This design was run with modified .lib files in place of the original ASAP7 PDK's. Gate delays, capacitances and power were changed (see the excerpt below), so these are not the results of the original ASAP7. The PDK's .lef, .gds and wire RC files are unchanged.

--- src/rtl/uart_pkg.sv ---
// Shared types and constants for the buffered UART transmitter.
package uart_pkg;

  typedef enum logic [1:0] {
    IDLE  = 2'd0,
    START = 2'd1,
    DATA  = 2'd2,
    STOP  = 2'd3
  } uart_state_e;

  localparam int UART_DATA_W    = 8;
  localparam int UART_STOP_BITS = 1;

endpackage

--- src/rtl/sync_fifo.sv ---
// Single-clock circular FIFO with registered storage and a combinational
// read port that always presents the head entry.
module sync_fifo #(
  parameter int WIDTH   = 8,
  parameter int FIFO_AW = 3
) (
  input  logic               clk,
  input  logic               rst,
  input  logic               push,
  input  logic               pop,
  input  logic [WIDTH-1:0]   din,
  output logic [WIDTH-1:0]   dout,
  output logic [FIFO_AW:0]   count,
  output logic               full,
  output logic               empty
);

  localparam int DEPTH = 2 ** FIFO_AW;
  localparam logic [FIFO_AW:0] COUNT_FULL = (FIFO_AW + 1)'(DEPTH);

  logic [WIDTH-1:0]   mem_q [DEPTH];
  logic [FIFO_AW-1:0] wr_ptr_q, wr_ptr_d;
  logic [FIFO_AW-1:0] rd_ptr_q, rd_ptr_d;
  logic [FIFO_AW:0]   count_q, count_d;
  logic               do_push, do_pop;

  always_comb begin
    // NOTE: every signal gets a default before any branch, so no path can leave one unassigned and infer a latch.
    do_push  = push && (count_q != COUNT_FULL);
    do_pop   = pop && (count_q != '0);
    wr_ptr_d = wr_ptr_q;
    rd_ptr_d = rd_ptr_q;
    count_d  = count_q;
    if (do_push) wr_ptr_d = wr_ptr_q + FIFO_AW'(1);
    if (do_pop)  rd_ptr_d = rd_ptr_q + FIFO_AW'(1);
    case ({do_push, do_pop})
      2'b10:   count_d = count_q + (FIFO_AW + 1)'(1);
      2'b01:   count_d = count_q - (FIFO_AW + 1)'(1);
      default: count_d = count_q;
    endcase
  end

  always_ff @(posedge clk or posedge rst) begin
    // NOTE: state registers use non-blocking assignments so every flop samples pre-edge values.
    if (rst) begin
      wr_ptr_q <= '0;
      rd_ptr_q <= '0;
      count_q  <= '0;
    end else begin
      wr_ptr_q <= wr_ptr_d;
      rd_ptr_q <= rd_ptr_d;
      count_q  <= count_d;
    end
  end

  // NOTE: storage is deliberately not reset; the pointers and count alone decide which entries are valid.
  always_ff @(posedge clk) begin
    if (do_push) mem_q[wr_ptr_q] <= din;
  end

  assign dout  = mem_q[rd_ptr_q];
  assign count = count_q;
  assign full  = (count_q == COUNT_FULL);
  assign empty = (count_q == '0);

endmodule

--- src/rtl/uart_tx_fifo.sv ---
// Buffered 8N1 UART transmitter: bytes queue in a FIFO and are sent
// LSB-first, back to back while the FIFO holds data.
module uart_tx_fifo
  import uart_pkg::*;
#(
  parameter int CLK_DIV = 434,
  parameter int FIFO_AW = 3
) (
  input  logic                   clk,
  input  logic                   rst,
  input  logic [UART_DATA_W-1:0] data_in,
  input  logic                   valid_in,
  output logic                   ready_out,
  output logic                   tx,
  output logic                   busy,
  output logic [FIFO_AW:0]       fifo_count
);

  localparam int BIT_W = $clog2(UART_DATA_W);
  localparam logic [15:0]      BAUD_LAST     = 16'(CLK_DIV - 1);
  localparam logic [BIT_W-1:0] LAST_DATA_BIT = BIT_W'(UART_DATA_W - 1);
  localparam logic [BIT_W-1:0] LAST_STOP_BIT = BIT_W'(UART_STOP_BITS - 1);

  uart_state_e            state_q, state_d;
  logic [15:0]            baud_q, baud_d;
  logic [BIT_W-1:0]       bit_q, bit_d;
  logic [UART_DATA_W-1:0] sh_q, sh_d;
  logic                   tx_q, tx_d;
  logic [UART_DATA_W-1:0] fifo_dout;
  logic                   fifo_pop, fifo_full, fifo_empty, baud_done;

  sync_fifo #(
    .WIDTH  (UART_DATA_W),
    .FIFO_AW(FIFO_AW)
  ) u_fifo (
    .clk  (clk),
    .rst  (rst),
    .push (valid_in),
    .pop  (fifo_pop),
    .din  (data_in),
    .dout (fifo_dout),
    .count(fifo_count),
    .full (fifo_full),
    .empty(fifo_empty)
  );

  always_comb begin
    state_d   = state_q;
    baud_d    = baud_q;
    bit_d     = bit_q;
    sh_d      = sh_q;
    fifo_pop  = 1'b0;
    baud_done = (baud_q == '0);

    // The counter free-runs through every non-idle state, reloading on each bit boundary.
    if (state_q != IDLE) baud_d = baud_done ? BAUD_LAST : baud_q - 16'd1;

    case (state_q)
      IDLE: begin
        if (!fifo_empty) begin
          fifo_pop = 1'b1;
          sh_d     = fifo_dout;
          baud_d   = BAUD_LAST;
          state_d  = START;
        end
      end
      START: begin
        if (baud_done) begin
          bit_d   = '0;
          state_d = DATA;
        end
      end
      DATA: begin
        if (baud_done) begin
          sh_d = sh_q >> 1;
          if (bit_q == LAST_DATA_BIT) begin
            bit_d   = '0;
            state_d = STOP;
          end else begin
            bit_d = bit_q + BIT_W'(1);
          end
        end
      end
      STOP: begin
        if (baud_done) begin
          if (bit_q != LAST_STOP_BIT) begin
            bit_d = bit_q + BIT_W'(1);
          end else if (!fifo_empty) begin
            // Chain straight into the next frame so there is no idle gap.
            fifo_pop = 1'b1;
            sh_d     = fifo_dout;
            state_d  = START;
          end else begin
            state_d = IDLE;
          end
        end
      end
      default: state_d = IDLE;
    endcase

    tx_d = 1'b1;
    if (state_q == START)     tx_d = 1'b0;
    else if (state_q == DATA) tx_d = sh_q[0];
  end

  always_ff @(posedge clk or posedge rst) begin
    if (rst) begin
      state_q <= IDLE;
      baud_q  <= '0;
      bit_q   <= '0;
      sh_q    <= '0;
      tx_q    <= 1'b1;
    end else begin
      state_q <= state_d;
      baud_q  <= baud_d;
      bit_q   <= bit_d;
      sh_q    <= sh_d;
      tx_q    <= tx_d;
    end
  end

  assign tx        = tx_q;
  assign busy      = (state_q != IDLE) || !fifo_empty;
  assign ready_out = !fifo_full;

endmodule

--- config.mk ---
export PLATFORM = asap7
export DESIGN_NAME = uart_tx_fifo
export DESIGN_NICKNAME = d
export VERILOG_FILES = /design/src/rtl/uart_pkg.sv /design/src/rtl/sync_fifo.sv /design/src/rtl/uart_tx_fifo.sv
export SDC_FILE = /design/constraint.sdc
export NUM_CORES = 1
export LEC_CHECK = 0
export ABC_CLOCK_PERIOD_IN_PS = 460
export BUFFER_PORTS_ARGS = -buffer_cell BUFx2_ASAP7_75t_R
export CAP_MARGIN = 20
export CORE_UTILIZATION = 40
export CORNER = TC
export DETAILED_ROUTE_END_ITERATION = 7
export PLACE_DENSITY = 0.59
export SYNTH_ARGS = -nofsm -noshare
export SYNTH_HDL_FRONTEND = slang
export SYNTH_HIERARCHICAL = 1
export SYNTH_MINIMUM_KEEP_SIZE = 0
export SYNTH_SLANG_ARGS = --single-unit
export TC_NLDM_LIB_FILES = /design/modified/asap7sc7p5t_AO_RVT_TT_nldm_211120.lib /design/modified/asap7sc7p5t_INVBUF_RVT_TT_nldm_220122.lib /design/modified/asap7sc7p5t_OA_RVT_TT_nldm_211120.lib /design/modified/asap7sc7p5t_SIMPLE_RVT_TT_nldm_211120.lib /design/modified/asap7sc7p5t_SEQ_RVT_TT_nldm_220123.lib
--- constraint.sdc ---
# times in ps, capacitances in fF
create_clock -name clk -period 460 [get_ports clk]
set_input_delay 23 -clock clk [delete_from_list [all_inputs] [get_ports clk]]
set_output_delay 23 -clock clk [all_outputs]
set_load 5 [all_outputs]
--- asap7_excerpts/config.mk ---
# From asap7/config.mk (excerpt)
# The design's config.mk overrides what is set with ?=.
export DONT_USE_CELLS          = *x1p*_ASAP7* *xp*_ASAP7*
export DONT_USE_CELLS          += SDF* ICG*
export PLACE_DENSITY ?= 0.60
export MIN_ROUTING_LAYER       ?= M2
export MIN_CLK_ROUTING_LAYER   ?= M4
export MAX_ROUTING_LAYER       ?= M7
--- asap7_excerpts/tech.lef ---
# From asap7/lef/asap7_tech_1x_201209.lef (excerpt)
LAYER M2
  TYPE ROUTING ;
  DIRECTION HORIZONTAL ;
  WIDTH 0.018 ;
  PITCH 0.045 0.036 ;
END M2
LAYER M3
  TYPE ROUTING ;
  DIRECTION VERTICAL ;
  PITCH 0.036 ;
  WIDTH 0.018 ;
END M3
LAYER M4
  TYPE ROUTING ;
  DIRECTION HORIZONTAL ;
  PITCH 0.048 ;
  WIDTH 0.024 ;
END M4
LAYER M5
  TYPE ROUTING ;
  DIRECTION VERTICAL ;
  PITCH 0.048 ;
  WIDTH 0.024 ;
END M5
LAYER M6
  TYPE ROUTING ;
  DIRECTION HORIZONTAL ;
  PITCH 0.064 ;
  WIDTH 0.032 ;
END M6
LAYER M7
  TYPE ROUTING ;
  DIRECTION VERTICAL ;
  PITCH 0.064 ;
  WIDTH 0.032 ;
  TYPE ROUTING ;
  DIRECTION VERTICAL ;
END M7
# From asap7/lef/asap7sc7p5t_28_R_1x_220121a.lef (excerpt)
SITE asap7sc7p5t
  CLASS CORE ;
  SIZE 0.054 BY 0.270 ;
END asap7sc7p5t
--- asap7_excerpts/setRC.tcl ---
# From asap7/setRC.tcl (excerpt)
# Resistance in kohm and capacitance in fF, per um of wire. Final timing uses extracted values instead.
set_layer_rc -layer M2 -resistance 4.62311E-02 -capacitance 1.84542E-01
set_layer_rc -layer M3 -resistance 3.63251E-02 -capacitance 1.53955E-01
set_layer_rc -layer M4 -resistance 2.03083E-02 -capacitance 1.89434E-01
set_layer_rc -layer M5 -resistance 1.93005E-02 -capacitance 1.71593E-01
set_layer_rc -layer M6 -resistance 1.18619E-02 -capacitance 1.76146E-01
set_layer_rc -layer M7 -resistance 1.25311E-02 -capacitance 1.47030E-01
set_wire_rc -signal -resistance 3.23151E-02 -capacitance 1.73323E-01
set_wire_rc -clock -resistance 5.13971E-02 -capacitance 1.44549E-01
--- asap7_excerpts/modified/cells.lib ---
/* Modified .lib (not the original ASAP7 values) */
/* An excerpt, not the whole library; the values are the modified ones that the flow read. Cells:
   for some kinds of gate, the type with the most total area after synthesis (run 1). It also covers
   part of the worst setup path after layout (run 1). Delay tables are given for some arcs of that
   path, cut to the rows and columns near its slews and loads. Where several tables fit an arc's
   edges, the slowest sets its delay; tables that set no delay on this path are left out. Further
   tables are examples, with their first few index points only. Units and nominal conditions, the
   same in each file, are given once. Other cells, attributes and tables are omitted. */
/* /design/modified/asap7sc7p5t_AO_RVT_TT_nldm_211120.lib (modified) */
library (asap7sc7p5t_AO_RVT_TT_nldm_211120) {
  delay_model : table_lookup;
  capacitive_load_unit (1,ff);
  leakage_power_unit : "1pW";
  time_unit : "1ps";
  voltage_unit : "1V";
  nom_voltage : 0.7;
  lu_table_template (delay_template_7x7_x1) {
    variable_1 : input_net_transition;
    variable_2 : total_output_net_capacitance;
  }
  power_lut_template (power_template_7x7_x1) {
    variable_1 : input_transition_time;
    variable_2 : total_output_net_capacitance;
  }
  cell (AO21x1_ASAP7_75t_R) {
    area : 0.08748;
    leakage_power () {
      value : 112.84;
    }
    pin (Y) {
      direction : output;
      function : "(A1 * A2) + (B)";
      internal_power () {
        related_pin : "B";
        when : "(!A1 * !A2)";
        rise_power (power_template_7x7_x1) {
          index_1 ("5, 10, 20");
          index_2 ("0.72, 1.44");
          values ( \
            "0.109158, 0.113536", \
            "0.104665, 0.108796", \
            "0.100263, 0.103744" \
          );
        }
      }
    }
    pin (A1) {
      direction : input;
      capacitance : 0.750634;
    }
    pin (A2) {
      direction : input;
      capacitance : 0.769527;
    }
    pin (B) {
      direction : input;
      capacitance : 0.770495;
    }
  }
  cell (AOI21x1_ASAP7_75t_R) {
    area : 0.11664;
    pin (Y) {
      direction : output;
      function : "(!A1 * !B) + (!A2 * !B)";
      timing () {
        related_pin : "A2";
        timing_sense : negative_unate;
        timing_type : combinational;
        cell_rise (delay_template_7x7_x1) {
          index_1 ("10, 20");
          index_2 ("2.88, 5.76, 11.52, 23.04");
          values ( \
            "18.489, 28.7768, 49.2725, 90.2018", \
            "20.9918, 31.2751, 51.768, 92.7213" \
          );
        }
      }
    }
    pin (A1) {
      direction : input;
      capacitance : 1.5019;
    }
    pin (A2) {
      direction : input;
      capacitance : 1.30044;
    }
    pin (B) {
      direction : input;
      capacitance : 1.5314;
    }
  }
}
/* /design/modified/asap7sc7p5t_INVBUF_RVT_TT_nldm_220122.lib (modified) */
library (asap7sc7p5t_INVBUF_RVT_TT_nldm_211120) {
  lu_table_template (delay_template_7x7_x1) {
    variable_1 : input_net_transition;
    variable_2 : total_output_net_capacitance;
  }
  cell (BUFx2_ASAP7_75t_R) {
    area : 0.0729;
    leakage_power () {
      value : 215.553;
    }
    pin (Y) {
      direction : output;
      function : "A";
      timing () {
        related_pin : "A";
        timing_sense : positive_unate;
        timing_type : combinational;
        cell_rise (delay_template_7x7_x1) {
          index_1 ("5, 10");
          index_2 ("1.44, 2.88");
          values ( \
            "9.42651, 11.2721", \
            "10.416, 12.2228" \
          );
        }
      }
    }
    pin (A) {
      direction : input;
      capacitance : 0.59305;
    }
  }
  cell (INVx1_ASAP7_75t_R) {
    area : 0.04374;
    leakage_power () {
      value : 41.4386;
    }
    pin (Y) {
      direction : output;
      function : "!A";
      timing () {
        related_pin : "A";
        timing_sense : negative_unate;
        timing_type : combinational;
        cell_rise (delay_template_7x7_x1) {
          index_1 ("40, 80, 160");
          index_2 ("1.44, 2.88, 5.76");
          values ( \
            "19.0427, 25.9772, 36.7649", \
            "25.8734, 35.6414, 49.974", \
            "35.2403, 48.8161, 68.7891" \
          );
        }
      }
    }
    pin (A) {
      direction : input;
      capacitance : 0.762511;
    }
  }
}
/* /design/modified/asap7sc7p5t_OA_RVT_TT_nldm_211120.lib (modified) */
library (asap7sc7p5t_OA_RVT_TT_nldm_211120) {
  lu_table_template (delay_template_7x7_x1) {
    variable_1 : input_net_transition;
    variable_2 : total_output_net_capacitance;
  }
  cell (OA211x2_ASAP7_75t_R) {
    area : 0.11664;
    pin (Y) {
      direction : output;
      function : "(A1 * B * C) + (A2 * B * C)";
      timing () {
        related_pin : "A2";
        timing_sense : positive_unate;
        timing_type : combinational;
        cell_fall (delay_template_7x7_x1) {
          index_1 ("10, 20, 40, 80");
          index_2 ("1.44, 2.88");
          values ( \
            "18.0879, 20.2651", \
            "19.6864, 21.8612", \
            "23.3497, 25.4976", \
            "29.3118, 31.5697" \
          );
        }
      }
    }
    pin (A1) {
      direction : input;
      capacitance : 0.737019;
    }
    pin (A2) {
      direction : input;
      capacitance : 0.780531;
    }
    pin (B) {
      direction : input;
      capacitance : 0.594656;
    }
    pin (C) {
      direction : input;
      capacitance : 0.610726;
    }
  }
  cell (OA21x2_ASAP7_75t_R) {
    area : 0.10206;
    leakage_power () {
      value : 138.701;
    }
    pin (Y) {
      direction : output;
      function : "(A1 * B) + (A2 * B)";
    }
    pin (A1) {
      direction : input;
      capacitance : 0.837573;
    }
    pin (A2) {
      direction : input;
      capacitance : 0.883185;
    }
    pin (B) {
      direction : input;
      capacitance : 0.864708;
    }
  }
}
/* /design/modified/asap7sc7p5t_SIMPLE_RVT_TT_nldm_211120.lib (modified) */
library (asap7sc7p5t_SIMPLE_RVT_TT_nldm_211120) {
  lu_table_template (delay_template_7x7_x1) {
    variable_1 : input_net_transition;
    variable_2 : total_output_net_capacitance;
  }
  power_lut_template (power_template_7x7_x1) {
    variable_1 : input_transition_time;
    variable_2 : total_output_net_capacitance;
  }
  cell (AND3x1_ASAP7_75t_R) {
    area : 0.08748;
    leakage_power () {
      value : 112.851;
    }
    pin (Y) {
      direction : output;
      function : "(A * B * C)";
    }
    pin (A) {
      direction : input;
      capacitance : 0.813862;
    }
    pin (B) {
      direction : input;
      capacitance : 0.763161;
    }
    pin (C) {
      direction : input;
      capacitance : 0.76216;
    }
  }
  cell (AND4x1_ASAP7_75t_R) {
    area : 0.10206;
    pin (Y) {
      direction : output;
      function : "(A * B * C * D)";
      timing () {
        related_pin : "B";
        timing_sense : positive_unate;
        timing_type : combinational;
        cell_fall (delay_template_7x7_x1) {
          index_1 ("40, 80");
          index_2 ("1.44, 2.88, 5.76, 11.52");
          values ( \
            "29.7126, 35.035, 45.1047, 64.9642", \
            "37.2513, 42.7089, 52.8537, 72.8071" \
          );
        }
      }
    }
    pin (A) {
      direction : input;
      capacitance : 0.820576;
    }
    pin (B) {
      direction : input;
      capacitance : 0.762479;
    }
    pin (C) {
      direction : input;
      capacitance : 0.75804;
    }
    pin (D) {
      direction : input;
      capacitance : 0.783535;
    }
  }
  cell (FAx1_ASAP7_75t_R) {
    area : 0.20412;
    leakage_power () {
      value : 201.58;
    }
    pin (CON) {
      direction : output;
      function : "(!A * !B) + (!A * !CI) + (!B * !CI)";
      timing () {
        related_pin : "CI";
        timing_sense : negative_unate;
        timing_type : combinational;
        when : "(!A * B)";
        cell_rise (delay_template_7x7_x1) {
          index_1 ("5, 10");
          index_2 ("1.44, 2.88, 5.76");
          values ( \
            "16.3204, 23.9725, 39.1301", \
            "17.338, 24.9964, 40.2963" \
          );
        }
      }
    }
    pin (SN) {
      direction : output;
      function : "(A * B * !CI) + (A * !B * CI) + (!A * B * CI) + (!A * !B * !CI)";
    }
    pin (A) {
      direction : input;
      capacitance : 2.68563;
    }
    pin (B) {
      direction : input;
      capacitance : 2.93516;
    }
    pin (CI) {
      direction : input;
      capacitance : 2.19686;
    }
  }
  cell (NAND2x1_ASAP7_75t_R) {
    area : 0.08748;
    leakage_power () {
      value : 76.6378;
    }
    pin (Y) {
      direction : output;
      function : "(!A) + (!B)";
      timing () {
        related_pin : "B";
        timing_sense : negative_unate;
        timing_type : combinational;
        cell_fall (delay_template_7x7_x1) {
          index_1 ("40, 80, 160");
          index_2 ("2.88, 5.76, 11.52");
          values ( \
            "19.2287, 27.1864, 40.9481", \
            "24.9169, 35.7324, 52.1307", \
            "31.9261, 46.7356, 68.4411" \
          );
        }
      }
      internal_power () {
        related_pin : "B";
        rise_power (power_template_7x7_x1) {
          index_1 ("5, 10, 20");
          index_2 ("0.72, 1.44");
          values ( \
            "0.271453, 0.282251", \
            "0.260774, 0.269234", \
            "0.250209, 0.256647" \
          );
        }
      }
    }
    pin (A) {
      direction : input;
      capacitance : 1.16842;
    }
    pin (B) {
      direction : input;
      capacitance : 1.16859;
    }
  }
  cell (NOR2x1_ASAP7_75t_R) {
    area : 0.08748;
    leakage_power () {
      value : 82.0628;
    }
    pin (Y) {
      direction : output;
      function : "(!A * !B)";
    }
    pin (A) {
      direction : input;
      capacitance : 1.19162;
    }
    pin (B) {
      direction : input;
      capacitance : 1.21044;
    }
  }
  cell (NOR3x1_ASAP7_75t_R) {
    area : 0.16038;
    pin (Y) {
      direction : output;
      function : "(!A * !B * !C)";
      timing () {
        related_pin : "B";
        timing_sense : negative_unate;
        timing_type : combinational;
        cell_fall (delay_template_7x7_x1) {
          index_1 ("80, 160");
          index_2 ("5.76, 11.52, 23.04");
          values ( \
            "47.384, 65.3933, 99.4041", \
            "64.3736, 88.5111, 125.498" \
          );
        }
      }
    }
    pin (A) {
      direction : input;
      capacitance : 1.56585;
    }
    pin (B) {
      direction : input;
      capacitance : 1.52107;
    }
    pin (C) {
      direction : input;
      capacitance : 1.46989;
    }
  }
  cell (OR3x1_ASAP7_75t_R) {
    area : 0.08748;
    leakage_power () {
      value : 113.604;
    }
    pin (Y) {
      direction : output;
      function : "(A) + (B) + (C)";
      timing () {
        related_pin : "A";
        timing_sense : positive_unate;
        timing_type : combinational;
        cell_rise (delay_template_7x7_x1) {
          index_1 ("5, 10");
          index_2 ("0.72, 1.44, 2.88");
          values ( \
            "8.64806, 10.6372, 14.4175", \
            "9.73726, 11.7227, 15.5089" \
          );
        }
      }
    }
    pin (A) {
      direction : input;
      capacitance : 0.810367;
    }
    pin (B) {
      direction : input;
      capacitance : 0.757695;
    }
    pin (C) {
      direction : input;
      capacitance : 0.758087;
    }
  }
  cell (TIEHIx1_ASAP7_75t_R) {
    area : 0.04374;
    leakage_power () {
      value : 1.35032;
    }
    pin (H) {
      direction : output;
      function : "1";
    }
  }
  cell (XNOR2x2_ASAP7_75t_R) {
    area : 0.16038;
    leakage_power () {
      value : 241.268;
    }
    pin (Y) {
      direction : output;
      function : "(A * B) + (!A * !B)";
      timing () {
        related_pin : "A";
        timing_sense : positive_unate;
        timing_type : combinational;
        when : "B";
        cell_rise (delay_template_7x7_x1) {
          index_1 ("5, 10");
          index_2 ("1.44, 2.88");
          values ( \
            "13.183, 15.4078", \
            "13.8781, 16.1026" \
          );
        }
      }
    }
    pin (A) {
      direction : input;
      capacitance : 1.05047;
    }
    pin (B) {
      direction : input;
      capacitance : 1.01558;
    }
  }
}
/* /design/modified/asap7sc7p5t_SEQ_RVT_TT_nldm_220123.lib (modified) */
library (asap7sc7p5t_SEQ_RVT_TT_nldm_220123) {
  lu_table_template (delay_template_7x7) {
    variable_1 : input_net_transition;
    variable_2 : total_output_net_capacitance;
  }
  power_lut_template (passive_power_template_7x1) {
    variable_1 : input_transition_time;
  }
  cell (DFFASRHQNx1_ASAP7_75t_R) {
    area : 0.37908;
    pin (QN) {
      direction : output;
      function : "IQN";
      timing () {
        related_pin : "CLK";
        timing_sense : non_unate;
        timing_type : rising_edge;
        cell_fall (delay_template_7x7) {
          index_1 ("10, 20, 40");
          index_2 ("5.76, 11.52");
          values ( \
            "74.9608, 94.6345", \
            "78.0213, 97.6967", \
            "83.1826, 102.872" \
          );
        }
      }
    }
    pin (CLK) {
      direction : input;
      capacitance : 0.513818;
    }
    pin (D) {
      direction : input;
      capacitance : 0.623464;
    }
    pin (RESETN) {
      direction : input;
      capacitance : 0.821167;
    }
    pin (SETN) {
      direction : input;
      capacitance : 1.19819;
    }
    ff (IQN,IQNN) {
      clear : "!SETN";
      clocked_on : "CLK";
      next_state : "!D";
      preset : "!RESETN";
    }
  }
  cell (DFFHQNx1_ASAP7_75t_R) {
    area : 0.2916;
    leakage_power () {
      value : 337.713;
    }
    pin (QN) {
      direction : output;
      function : "IQN";
    }
    pin (CLK) {
      direction : input;
      capacitance : 0.526957;
      internal_power () {
        when : "(!D * !QN)";
        fall_power (passive_power_template_7x1) {
          index_1 ("5, 10, 20");
          values ( \
            "0.832064, 0.827087, 0.818534" \
          );
        }
      }
    }
    pin (D) {
      direction : input;
      capacitance : 0.620292;
    }
    ff (IQN,IQNN) {
      clocked_on : "CLK";
      next_state : "!D";
    }
  }
}
Results with the modified .lib:
; Word level (Yosys, flattened, before mapping)
; Memory sizes are Yosys's and may differ from the RTL's.
; Index checks and enable logic that the tools add are counted.
[totals]
register_bits = 40
latchBits = 0
ramBits = 64
rom_bits = 0
inputBits = 11
out_inout_bits = 7
mem_count = 1
[classes]
n_addsub = 6
n_mul = 0
div = 0
n_lt_le_gt_ge = 0
eq_ne = 15
shifts = 0
mux = 32
bitwise = 0
reduce_logical = 17
[mem_list]
columns = memory, depth, width, rd, rd_clocked_by_memory_dff, write_ports, line_no
row1 = u_fifo.mem_q, 8, 8, 1, 0, 1, sync_fifo.sv:21  ; logic [WIDTH-1:0] mem_q [DEPTH];
[ops]
columns = cell, count
row1 = $mux W16, 4
row2 = $mux W8, 4
row3 = $pmux W8 S3, 1
row4 = $logic_not A16 Y1, 1
row5 = $sub A16 B1 Y16 const B, 1
row6 = $mux W3, 5
row7 = $ne A2 B2 Y1 const B, 7
row8 = $mux W2, 6
row9 = $add A3 B1 Y3 const B, 3
row10 = $pmux W3 S3, 1
row11 = $reduce_bool A3 Y1, 3
row12 = $mux W1, 8
row13 = $pmux W2 S4, 1
row14 = $pmux W4 S2, 1
row15 = $eq A2 B2 Y1 const B, 3
row16 = $reduce_and A6 Y1, 1
row17 = $reduce_and A5 Y1, 1
row18 = $add A4 B1 Y4 const B, 1
row19 = $eq A2 B1 Y1 const B, 2
row20 = $eq A4 B4 Y1 const B, 1
row21 = $logic_not A4 Y1, 1
row22 = $ne A4 B4 Y1 const B, 1
row23 = $reduce_and A4 Y1, 1
row24 = $reduce_bool A2 Y1, 2
row25 = 8 further kinds, 10

; Logic depth before layout (Yosys ltp)
; Gate-level depths: netlist (run 1).
[depth]
depth_word = 8
depth_mapped = 13

; Modules after synthesis
; Netlist (run 1), hierarchy kept.
[by_module_without_submodules]
columns = module, n_inst, cells_per_inst, area_per_inst_um2
row1 = sync_fifo, 1, 446, 54.762
row2 = uart_tx_fifo, 1, 187, 27.177

; Least setup slack after synthesis (run 1)
; OpenSTA, ideal clock, no wires.
[synth_timing]
kind = register to register
startpoint = register baud_q[2]
endpoint = register u_fifo.count_q[2] (netlist: u_fifo/count[2])
setup_time_ps = 8.0
t_arrival_ps = 401.1
required_ps = 452.0
slack_ps = 51.0
path_stages_with_launch = 13
period_less_slack_ps = 409.0
cell_sequence = DFFASRHQNx1 > AND5x2 > AND4x2 > BUFx4f > AOI21x1 > NOR3x1 > INVx1 > NOR2x1 > OA21x2 > FAx1 > OR3x1 > OA211x2 > AO221x1
[synth_between]
elab_chain_len = 6
word_cells_on_any_way = 8
classes_between = eq/ne (2) / mux (3) / reduce/logical (3)
[synth_rtl]
columns = element, line_no
row1 = "start, declared", uart_tx_fifo.sv:25  ; logic [15:0] baud_q, baud_d;
row2 = "start signal, assigned", uart_tx_fifo.sv:115  ; baud_q <= baud_d;
row3 = $logic_not A16 Y1 *, uart_tx_fifo.sv:53  ; baud_done = (baud_q == '0);
row4 = $mux W1 *, uart_tx_fifo.sv:85  ; if (baud_done) begin
row5 = $pmux W1 S2 *, uart_tx_fifo.sv:58  ; case (state_q)
row6 = net fifo_pop, uart_tx_fifo.sv:30  ; logic fifo_pop, fifo_full, fifo_empty, baud_done;
row7 = $logic_and A1 B1 Y1 *, sync_fifo.sv:30  ; do_pop = pop && (count_q != '0);
row8 = $eq A2 B1 Y1 / $eq A2 B2 Y1 (equally long branches), sync_fifo.sv:36  ; case ({do_push, do_pop})
row9 = $pmux W4 S2 / $reduce_bool A2 Y1 (equally long branches), -
row10 = "end signal, assigned", sync_fifo.sv:52  ; count_q <= count_d;
row11 = "end, declared", sync_fifo.sv:24  ; logic [FIFO_AW:0] count_q, count_d;
; The timed path passes the listed nets; every way through them passes the cells marked *.
; A chain may end at the register's enable or synchronous reset.

; Worst setup path after layout (run 1)
[layout_timing]
startpoint = register baud_q[8]
endpoint = register u_fifo.count_q[2] (netlist: u_fifo/count[2])
; The elaborated chain is that of the path after synthesis.

; Use of the excerpt's cells after synthesis (run 1)
[synth_cells_by_type]
columns = cell_type, count, area_um2
row1 = DFFHQNx1, 64, 18.662
row2 = DFFASRHQNx1, 40, 15.163
row3 = NAND2x1, 69, 6.036
row4 = AO21x1, 62, 5.424
row5 = AND3x1, 60, 5.249
row6 = OA21x2, 44, 4.491
row7 = INVx1, 76, 3.324
row8 = OA211x2, 27, 3.149
row9 = BUFx2, 42, 3.062
row10 = AOI21x1, 18, 2.100
row11 = OR3x1, 21, 1.837
row12 = AND4x1, 14, 1.429
row13 = XNOR2x2, 7, 1.123
row14 = NOR2x1, 9, 0.787
row15 = NOR3x1, 2, 0.321
row16 = FAx1, 1, 0.204
row17 = TIEHIx1, 2, 0.087
row18 = other types (25), 75, 9.492
row19 = all cells, 633, 81.940

; Cell delays on the worst setup path of the routed design (run 1)
; With extracted wires. A load is pins plus wire; the timer also models wire resistance, so a delay can differ from the table's value at that load.
[layout_path_start]
kind = register to register
launch_clk_at_ps = 36.8
[layout_arcs]
columns = cell_type, pins, edges, input_wire_delay_ps, input_slew_ps, load_cap_fF, arc_delay_ps, t_out_ps
row1 = DFFASRHQNx1, CLK -> QN, rise -> fall, 0.0, 18.8, 7.21, 82.3, 119.1
row2 = AND4x1, B -> Y, fall -> fall, 0.7, 62.1, 3.32, 40.7, 160.6
row3 = AND2x2, B -> Y, fall -> fall, 0.2, 28.8, 3.19, 32.7, 193.4
row4 = AOI21x1, A2 -> Y, fall -> rise, 0.3, 17.2, 10.01, 45.3, 239.0
row5 = NOR3x1, B -> Y, rise -> fall, 0.5, 93.1, 6.28, 51.2, 290.7
row6 = INVx1, A -> Y, fall -> rise, 1.6, 60.0, 2.82, 30.4, 322.7
row7 = NOR2x1, A -> Y, rise -> fall, 0.1, 36.0, 2.00, 20.8, 343.6
row8 = OA21x2, B -> Y, fall -> fall, 0.1, 22.0, 2.31, 13.5, 357.2
row9 = FAx1, CI -> CON, fall -> rise, 0.2, 8.2, 3.87, 29.8, 387.2
row10 = NAND2x1, B -> Y, rise -> fall, 0.1, 59.1, 4.04, 25.6, 412.9
row11 = OA211x2, A2 -> Y, fall -> fall, 0.3, 33.1, 0.71, 21.0, 434.2
row12 = AO221x1, C -> Y, fall -> fall, 0.1, 7.1, 0.77, 27.7, 461.9
[layout_capture]
t_arrival_ps = 462.0
required_ps = 491.7
slack_ps = 29.7

Results with the modified .lib:
==> impl_metrics.csv, run 1 <==
group,metric,value,unit
setup_path,worstPathRequired,492,ps
floorplanning,die_area,266,sq um
drt,wl,1560,microns
sta,period_minus_slack,430,ps
cells_and_area,stdcell_count,775,
sta,slew_viol_final,0,
logic_synthesis,ys_seq_elements,104,
cells_and_area,layout_common_cells,"INVx1, NAND2x1, DFFHQNx1",
clock_network,cts_tree,"built",
drt,via_count,5369,
cells_and_area,fin_area,87.1,sq um
drt,antenna_left,0,
logic_synthesis,async_flop_share,0.385,
cells_and_area,fillers,999,
cells_and_area,seqCellArea,33.8,sq um
hold_path,worst_hold_path_type,"input pin to async pin",
cells_and_area,diodes,0,
drt,dr_wl_m3,824,microns
floorplanning,die-width,16.3,microns
setup_path,path_buf_inv,1,
clock_network,clk_pin_slew,19,ps
job,max_cap_viol_count,0,
sta,fin_tns_setup,0,ps
logic_synthesis,yosysSeqAreaShare,0.413,
global_route,gr-total-overflow,0,
outcome,status,"finished, final reports clean",
clock_network,numClockSinks,104,
setup_path,r2r_slack,30,ps
setup_path,critical_path.top_delay_family,"simple AND/OR/NAND/NOR gates",
clock_network,clock_path_buffers,2,
global_route,grt_pass1_vias,5061,
clock_network,root_buffer,"BUFx4",
drt,drcViolationCount,0,
pwr,total_power,1.95,mW
sta,holdWs,5.91,ps
floorplanning,die_h,16.3,microns
sta,rsz0062_at_grt,"no",
drt,dr_wl_m4,73,microns
clock_network,htree_num_levels,3,
pwr,p_per_area,22400,nW/um^2
setup_path,critPathSlowestCell,"DFFASRHQNx1",
setup_path,timing.rr.end,"u_fifo/count[2]",
setup_path,path_max_fanout,9,
place,dp.final_hpwl,1060,microns
logic_synthesis,syn_inst,633,
place,place_area,84.6,sq um
cells_and_area,layout-drive-gt1-share,0.252,
cells_and_area,final_common_cell,"INVx1",
cells_and_area,areaGrowthSynthToFinish,6.28,%
setup_path,cp-end-kind,"flip-flop",
global_route,grt.total_usage,0.0724,
clock_network,cts_buffers,9,
place,port_buffers,17,
setup_path,critPathArrivalTime,462,ps
logic_synthesis,yosys_warnings,33,
sta,post-route-period-util,0.935,
setup_path,critPathLaunchType,"flip-flop",
clock_network,cts_repair_resize_count,0,
global_route,grt_max_degree,44,
setup_path,critical_path.max_stage_delay,82,ps
floorplanning,start_util,0.409,
drt,drt_pass1_iterations,4,
place,dp.cells,750,
drt,vias_per_cell,6.93,
sta,worst_pin_slew,203,ps
drt,m2_length,639,microns
sta,setup_viol,0,
floorplanning,core_area,200,sq um
clock_network,clkLatencyLatePin,38,ps
drt,drt-initial-drc-count,139,
sta,fmaxAchievable,2320,MHz
global_route,grt_pass1_wl,2480,microns
setup_path,path_cells,"AND4x1, AND2x2, AOI21x1, NOR3x1, INVx1, NOR2x1, OA21x2, FAx1, NAND2x1, OA211x2, AO221x1",
pwr,ir_drop,4.78,mV
sta,clock_skew,4.50,ps
sta,finalHoldViolCount,0,
logic_synthesis,avgSynthCellArea,0.129,sq um
cells_and_area,multi_input_area,40.4,sq um
sta,slew_headroom,0.364,
setup_path,crit_start,"baud_q[8]",
cells_and_area,layout.nets,678,
pwr,power.leakage,75.2,nW
logic_synthesis,ys.flop_type,"DFFHQNx1",
setup_path,reg2regPathDepth,11,
drt,detail_route.wl_per_cell,2.01,microns
setup_path,setup.worst_path.class,"flip-flop to flip-flop",
logic_synthesis,yosysUniqueCellTypes,42,
setup_path,r2r-start,"baud_q[8]",
logic_synthesis,netlist_area,81.9,sq um
floorplanning,num_rows,52,
place,place.gp.congestion,0.558,
floorplanning,ios,18,
-- state kept, by name, indices dropped and copies added (netlist names) --
register,flops
u_fifo/count,4
state_q,2
tx,1
bit_q,3
u_fifo/rd_ptr_q,3
baud_q,16
sh_q,8
u_fifo/wr_ptr_q,3
u_fifo/mem_q,64
-- stage by stage --
| step | setup slack, ps | utilization |
|---|---|---|
| after CTS | 29.0 | 0.434 |
| final | 29.7 | 0.435 |
| after global routing | 16.5 | 0.435 |
| after floorplan | 51.0 | - |
| after detailed placement | 29.3 | 0.422 |
| after global placement | 37.3 | 0.422 |
-- layout make-up --
cell class	count	area share
multi-input combinational	397	0.464
sequential	104	0.388
inverter	77	0.0388
tap	104	0.0348
timing repair buffer	37	0.0328
tie	40	0.0201
clock buffer	11	0.0127
clock inverter	5	0.00871
-- logic make-up (layout without fill, tap and decap cells) --
family / after synthesis / after routing / synth area share
XOR/XNOR: 10 / 10 / 0.0196
adder cells (fa/ha/maj): 1 / 1 / 0.00249
AO/OA/AOI/OAI: 185 / 185 / 0.236
buffers and inverters: 130 / 130 / 0.0934
flip-flops: 104 / 104 / 0.413
other: 2 / 40 / 0.00107
AND/OR/NAND/NOR: 201 / 201 / 0.234
-- synthesized netlist by cell type (2+ instances only) --
cell type | n | share of area
AND5x2 | 3 | 0.011
AND2x2 | 8 | 0.0085
NOR3x1 | 2 | 0.0039
XOR2x2 | 3 | 0.0059
AOI21x1 | 18 | 0.026
BUFx2 | 42 | 0.037
AND4x1 | 14 | 0.017
BUFx6f | 2 | 0.0036
OR3x1 | 21 | 0.022
AND3x4 | 2 | 0.0050
OAI22x1 | 5 | 0.0089
NOR2x1 | 9 | 0.0096
NAND2x2 | 2 | 0.0036
AO21x2 | 11 | 0.014
XNOR2x2 | 7 | 0.014
DFFASRHQNx1 | 40 | 0.19
INVx1 | 76 | 0.041
AND4x2 | 2 | 0.0028
NAND3x1 | 2 | 0.0039
AND3x1 | 60 | 0.064
OR2x2 | 3 | 0.0032
DFFHQNx1 | 64 | 0.23
OAI21x1 | 12 | 0.017
OR4x1 | 3 | 0.0037
NAND2x1 | 69 | 0.074
AO21x1 | 62 | 0.066
OA211x2 | 27 | 0.038
TIEHIx1 | 2 | 0.0011
OA21x2 | 44 | 0.055
BUFx3 | 6 | 0.0064
-- tightest hold or removal path, stage by stage --
cell and delay [ps]:
BUFx2 8, BUFx2 10, INVx1 6, BUFx3 25
-- how the worst max path moves through the flow --
stage                      endpoint  slack, ps  cells past startpoint
global route        u_fifo/count[2]         16                     11
floorplan           u_fifo/count[2]         51                     12
global placement    u_fifo/count[2]         37                     11
finish              u_fifo/count[2]         30                     11
CTS                 u_fifo/count[2]         29                     11
detailed placement  u_fifo/count[2]         29                     11
-- where the power goes --
part,switching (mW),internal (mW),total [mW],leakage [nW]
sequential,0.0997,0.652,0.752,31.5
clock,0.108,0.0908,0.199,2.58
combinational,0.459,0.544,1.00,41.0
-- metal layers --
metal / vias to the layer above / global-route usage / share of wire
M7: - / 0 / 0
M6: 0 / 0 / 0
M5: 0 / 0.0142 / 0.012
M4: 20 / 0.0169 / 0.047
M3: 180 / 0.154 / 0.53
M2: 3016 / 0.165 / 0.41
M1: 2153 / - / -
-- repair_timing --
action | 4_1_cts | 5_1_grt
hold buffers | 6 | 3
setup buffers | 0 | 0
endpoints found under the hold margin | 41 | 4
Note: power is estimated with default switching activity, not from simulation.
==> run 2, diff against run 1 <==
--- a/config.mk
+++ b/config.mk
@@ -8,10 +8,10 @@
 export ABC_CLOCK_PERIOD_IN_PS = 460
 export BUFFER_PORTS_ARGS = -buffer_cell BUFx2_ASAP7_75t_R
 export CAP_MARGIN = 20
-export CORE_UTILIZATION = 40
+export CORE_UTILIZATION = 55
 export CORNER = TC
 export DETAILED_ROUTE_END_ITERATION = 7
-export PLACE_DENSITY = 0.59
+export PLACE_DENSITY = 0.75
 export SYNTH_ARGS = -nofsm -noshare
 export SYNTH_HDL_FRONTEND = slang
 export SYNTH_HIERARCHICAL = 1
Results with the modified .lib:
==> impl_metrics.csv, run 2 (same netlist as run 1, synthesis figures left out) <==
group,metric,value,unit
clock_network,root_buffer,"BUFx4",
drt,drt_pass1_iterations,4,
cells_and_area,fin_util,0.602,
setup_path,critPathLaunchType,"flip-flop",
global_route,gr-total-overflow,0,
sta,fmaxAchievable,2290,MHz
sta,slew_viol_final,0,
place,port_buffers,17,
sta,finalHoldViolCount,0,
setup_path,critPathArrivalTime,469,ps
clock_network,cts_setup_buffers,0,
sta,fin_tns_setup,0,ps
cells_and_area,largest_reg_flops,64,
drt,antenna_left,0,
sta,slew_headroom,0.377,
cells_and_area,layout_common_cells,"INVx1, NAND2x1, DFFHQNx1",
setup_path,path_max_fanout,9,
cells_and_area,diodes,0,
sta,rsz0062_at_grt,"no",
sta,clock_skew,4.57,ps
clock_network,postCtsHoldBufs,7,
floorplanning,die_h,14.2,microns
sta,period_minus_slack,436,ps
clock_network,clk_pin_slew,19,ps
global_route,grt_max_degree,44,
sta,post-route-period-util,0.948,
drt,drcViolationCount,0,
pwr,p_per_area,22800,nW/um^2
global_route,grt.total_usage,0.0915,
pwr,swShare,0.334,
cells_and_area,layout-drive-gt1-share,0.250,
pwr,seqPwrFrac,0.380,
clock_network,cts_repair_resize_count,0,
pwr,power_switching,662,uW
cells_and_area,final_common_cell,"INVx1",
setup_path,critical_path.top_delay_family,"simple AND/OR/NAND/NOR gates",
setup_path,worstPathRequired,493,ps
clock_network,clkLatencyLatePin,38,ps
floorplanning,ios,18,
setup_path,setup.worst_path.class,"flip-flop to flip-flop",
place,dp.final_hpwl,986,microns
floorplanning,num_rows,44,
place,place.gp.congestion,0.544,
pwr,p_clk_frac,0.115,
sta,worst_pin_slew,199,ps
setup_path,path_cells,"AND5x2, AND4x2, AOI21x1, NOR3x1, INVx1, NOR2x1, OA21x2, FAx1, OR3x1, OA211x2, AO221x1",
floorplanning,start_util,0.568,
cells_and_area,largest_registers,"u_fifo/mem_q x64, baud_q x16, sh_q x8",
cells_and_area,layout.nets,676,
setup_path,path_buf_inv,1,
clock_network,numClockSinks,104,
drt,wl,1440,microns
job,max_cap_viol_count,0,
pwr,ir_drop,5.46,mV
drt,drt-initial-drc-count,103,
setup_path,cp-end-kind,"flip-flop",
clock_network,htree_num_levels,3,
clock_network,cts_tree,"built",
setup_path,critical_path.max_stage_delay,79,ps
cells_and_area,top_register,"u_fifo/mem_q",
floorplanning,core_area,144,sq um
drt,via_count,5421,
pwr,total_power,1.98,mW
sta,setup_viol,0,
floorplanning,die_area,202,sq um
drt,detail_route.wl_per_cell,1.91,microns
clock_network,cts_buffers,9,
cells_and_area,areaGrowthSynthToFinish,6.10,%
global_route,grt_pass1_wl,2360,microns
cells_and_area,fillers,758,
setup_path,critPathSlowestCell,"DFFASRHQNx1",
floorplanning,die-width,14.2,microns
pwr,p_int,1.32,mW
global_route,grt_pass1_vias,4856,
pwr,power_frac_comb,0.505,
outcome,status,"finished, final reports clean",
hold_path,worst_hold_path_type,"input pin to async pin",
drt,vias_per_cell,7.16,
clock_network,clock_path_buffers,2,
pwr,power.leakage,75.6,nW
==> run 2: cell count changes in the layout (fill, tap and decap cells not counted) <==
cell,previous run,this run
BUFx3,11,9
CKINVDCx6p67,1,0
BUFx24,0,1
INVx3,1,2
CKINVDCx5p33,0,2
INVx6,2,0
BUFx2,27,26
==> run 2: layout make-up <==
class | count | area (sq um) | share of cell area
Sequential cell | 104 | 33.8 | 0.389
Clock inverter | 5 | 0.889 | 0.0102
Tap cell | 88 | 2.57 | 0.0295
Tie cell | 40 | 1.75 | 0.0201
Inverter | 77 | 3.38 | 0.0389
Multi-Input combinational cell | 397 | 40.4 | 0.464
Timing Repair Buffer | 35 | 2.68 | 0.0309
Clock buffer | 11 | 1.47 | 0.0169
==> run 2: layer usage <==
layer / share of wire / wire length [microns] / GRT usage / up-vias
M1: - / - / - / 2149
M2: 0.41 / 594 / 0.226 / 2980
M3: 0.49 / 712 / 0.180 / 280
M4: 0.083 / 120 / 0.0219 / 12
M5: 0.012 / 17 / 0.0184 / 0
M6: 0 / 0 / 0 / 0
M7: 0 / 0 / 0 / -
==> run 2: worst reg2reg max path: cells and delay by family (launching register included) <==
family,cells,stage delay (ps)
compound gates,4,91
simple gates,5,209
fa+ha+maj,1,23
flops,1,79
buf+inv,1,31
==> run 2: final timing paths <==
path / slack (ps) / to / cells past startpoint / startpoint
setup / recovery: 24 / u_fifo/count[2] / 11 / baud_q[0]
hold / removal: 3 / baud_q[3] / 4 / rst
setup reg to reg: 24 / u_fifo/count[2] / 11 / baud_q[0]
hold reg to reg: 53 / baud_q[15] / 1 / baud_q[15]
max in group asynchronous: 409 / tx / 4 / rst
min in group clk: 8 / u_fifo/mem_q[1][1] / 3 / data_in[1]
==> run 2: power by group through the flow <==
stage                     clock [mW]  sequential, mW  combinational (mW)
after floorplan                    0           0.740               0.995
after global placement             0           0.765               0.986
after detailed placement           0           0.767               0.993
after CTS                      0.230           0.753               0.997
after global routing           0.237           0.760                1.03
final                          0.228           0.753               0.999
==> run 2: through the flow <==
stage          cell area [sq um]  cells  setup slack, ps  hold slack [ps]
6_report                    86.9    757             24.0             3.09
3_3_place_gp                83.9    732             39.3             39.5
5_1_grt                     86.9    757             12.7             2.85
2_1_floorplan               83.6    671             51.0             25.3
4_1_cts                     86.8    755             27.5            0.291
3_5_place_dp                83.9    732             30.9             40.1
==> run 3, diff against run 2 <==
--- a/config.mk
+++ b/config.mk
@@ -12,6 +12,7 @@
 export CORNER = TC
 export DETAILED_ROUTE_END_ITERATION = 7
 export PLACE_DENSITY = 0.75
+export RECOVER_POWER = 50
 export SYNTH_ARGS = -nofsm -noshare
 export SYNTH_HDL_FRONTEND = slang
 export SYNTH_HIERARCHICAL = 1
Results with the modified .lib:
==> impl_metrics.csv, run 3 (same netlist as run 1, synthesis figures left out) <==
group,metric,value,unit
outcome,status,"finished, final reports clean",
floorplanning,die_area,202,sq um
clock_network,root_buffer,"BUFx4",
drt,drcViolationCount,0,
hold_path,worst_hold_path_type,"input pin to async pin",
setup_path,reg2regPathDepth,11,
drt,antenna_left,0,
sta,fin_tns_setup,0,ps
clock_network,cts_buffers,9,
clock_network,numClockSinks,104,
cells_and_area,top_register,"u_fifo/mem_q",
setup_path,cp-end-kind,"flip-flop",
pwr,ir_drop,5.42,mV
sta,finalHoldViolCount,0,
drt,wl,1440,microns
clock_network,clk_pin_slew,19,ps
floorplanning,die_h,14.2,microns
sta,worst_pin_slew,199,ps
sta,fmaxAchievable,2300,MHz
cells_and_area,final_common_cell,"INVx1",
cells_and_area,layout_common_cells,"INVx1, NAND2x1, DFFHQNx1",
setup_path,path_max_fanout,9,
place,port_buffers,17,
sta,slew_viol_final,0,
global_route,gr-total-overflow,0,
floorplanning,core_area,144,sq um
drt,vias_per_cell,7.10,
setup_path,worstPathRequired,492,ps
setup_path,r2r_slack,24,ps
drt,drt-initial-drc-count,78,
clock_network,cts_setup_buffers,0,
sta,period_minus_slack,436,ps
drt,drt_pass1_iterations,3,
floorplanning,start_util,0.568,
floorplanning,ios,18,
place,dp.final_hpwl,986,microns
drt,detail_route.wl_per_cell,1.91,microns
global_route,grt_pass1_vias,4856,
cells_and_area,layout-drive-gt1-share,0.247,
floorplanning,die-width,14.2,microns
global_route,grt.total_usage,0.0915,
cells_and_area,diodes,0,
global_route,grt_max_degree,44,
pwr,total_power,1.98,mW
setup_path,r2r-start,"baud_q[0]",
pwr,p_per_area,22800,nW/um^2
cells_and_area,largest_reg_flops,64,
clock_network,cts_tree,"built",
drt,via_count,5375,
sta,setup_viol,0,
setup_path,crit_start,"baud_q[0]",
cells_and_area,areaGrowthSynthToFinish,5.91,%
cells_and_area,fillers,760,
sta,clock_skew,4.55,ps
global_route,grt_pass1_wl,2360,microns
setup_path,critPathLaunchType,"flip-flop",
setup_path,critical_path.max_stage_delay,79,ps
setup_path,timing.rr.end,"u_fifo/count[2]",
setup_path,setup.worst_path.class,"flip-flop to flip-flop",
sta,post-route-period-util,0.947,
clock_network,clock_path_buffers,2,
sta,rsz0062_at_grt,"no",
setup_path,critPathArrivalTime,468,ps
cells_and_area,largest_registers,"u_fifo/mem_q x64, baud_q x16, sh_q x8",
pwr,power.leakage,75.3,nW
job,max_cap_viol_count,0,
sta,slew_headroom,0.377,
cells_and_area,layout.nets,676,
clock_network,clkLatencyLatePin,38,ps
setup_path,critPathSlowestCell,"DFFASRHQNx1",
floorplanning,num_rows,44,
setup_path,path_cells,"AND5x2, AND4x2, AOI21x1, NOR3x1, INVx1, NOR2x1, OA21x2, FAx1, OR3x1, OA211x2, AO221x1",
place,place.gp.congestion,0.544,
clock_network,htree_num_levels,3,
## run 3: critical path: cells and delay by family (launching register included)
| kind | cells | cell delay [ps] |
|---|---|---|
| and+or+nand+nor | 5 | 206 |
| AOI/OAI and AO/OA | 4 | 88 |
| DFF | 1 | 79 |
| buffers and inverters | 1 | 28 |
| adders and majority gates | 1 | 23 |
## run 3: timing repair
item | 4_1_cts | 5_1_grt
resized for setup | 0 | 0
endpoints found under the hold margin | 43 | 2
endpoints found under the setup margin | 0 | 0
hold buffers | 7 | 2
## run 3: area by class of cell
type | count | area, sq um | share of cell area
clock buffer | 11 | 1.47 | 0.0170
tap | 88 | 2.57 | 0.0296
timing repair buffer | 35 | 2.65 | 0.0306
sequential | 104 | 33.8 | 0.390
multi-input combinational | 397 | 40.3 | 0.464
tie | 40 | 1.75 | 0.0202
inverter | 77 | 3.37 | 0.0388
clock inverter | 5 | 0.889 | 0.0102
## run 3: where the power goes
part / switching, mW / total, mW / internal [mW]
clock: 0.105 / 0.228 / 0.123
sequential: 0.0992 / 0.752 / 0.653
combinational: 0.456 / 0.995 / 0.539
## run 3: per-layer routing
layer | GRT usage | share of wire | wire (microns) | vias to the layer above
M1 | - | - | - | 2149
M2 | 0.226 | 0.41 | 597 | 2943
M3 | 0.180 | 0.49 | 711 | 271
M4 | 0.0219 | 0.081 | 117 | 12
M5 | 0.0184 | 0.012 | 17 | 0
M6 | 0 | 0 | 0 | 0
M7 | 0 | 0 | 0 | -
## run 3: worst max path at each step
| stage | to | slack, ps | cells past startpoint |
|---|---|---|---|
| after global placement | u_fifo/count[2] | 39 | 11 |
| after floorplan | u_fifo/count[2] | 51 | 12 |
| after global routing | u_fifo/count[2] | 13 | 11 |
| after detailed placement | u_fifo/count[2] | 31 | 11 |
| after CTS | u_fifo/count[2] | 27 | 11 |
| final | u_fifo/count[2] | 24 | 11 |
## run 3: metrics by stage
step	cell area, sq um	utilization	setup WS (ps)	std cells	hold WS [ps]
after floorplan	83.6	-	51.0	671	25.3
after global placement	83.9	0.581	39.3	732	39.5
after detailed placement	83.9	0.581	30.9	732	40.1
after CTS	86.8	0.601	27.5	755	0.291
after global routing	86.8	0.601	12.6	757	5.36
final	86.8	0.601	24.5	757	7.65
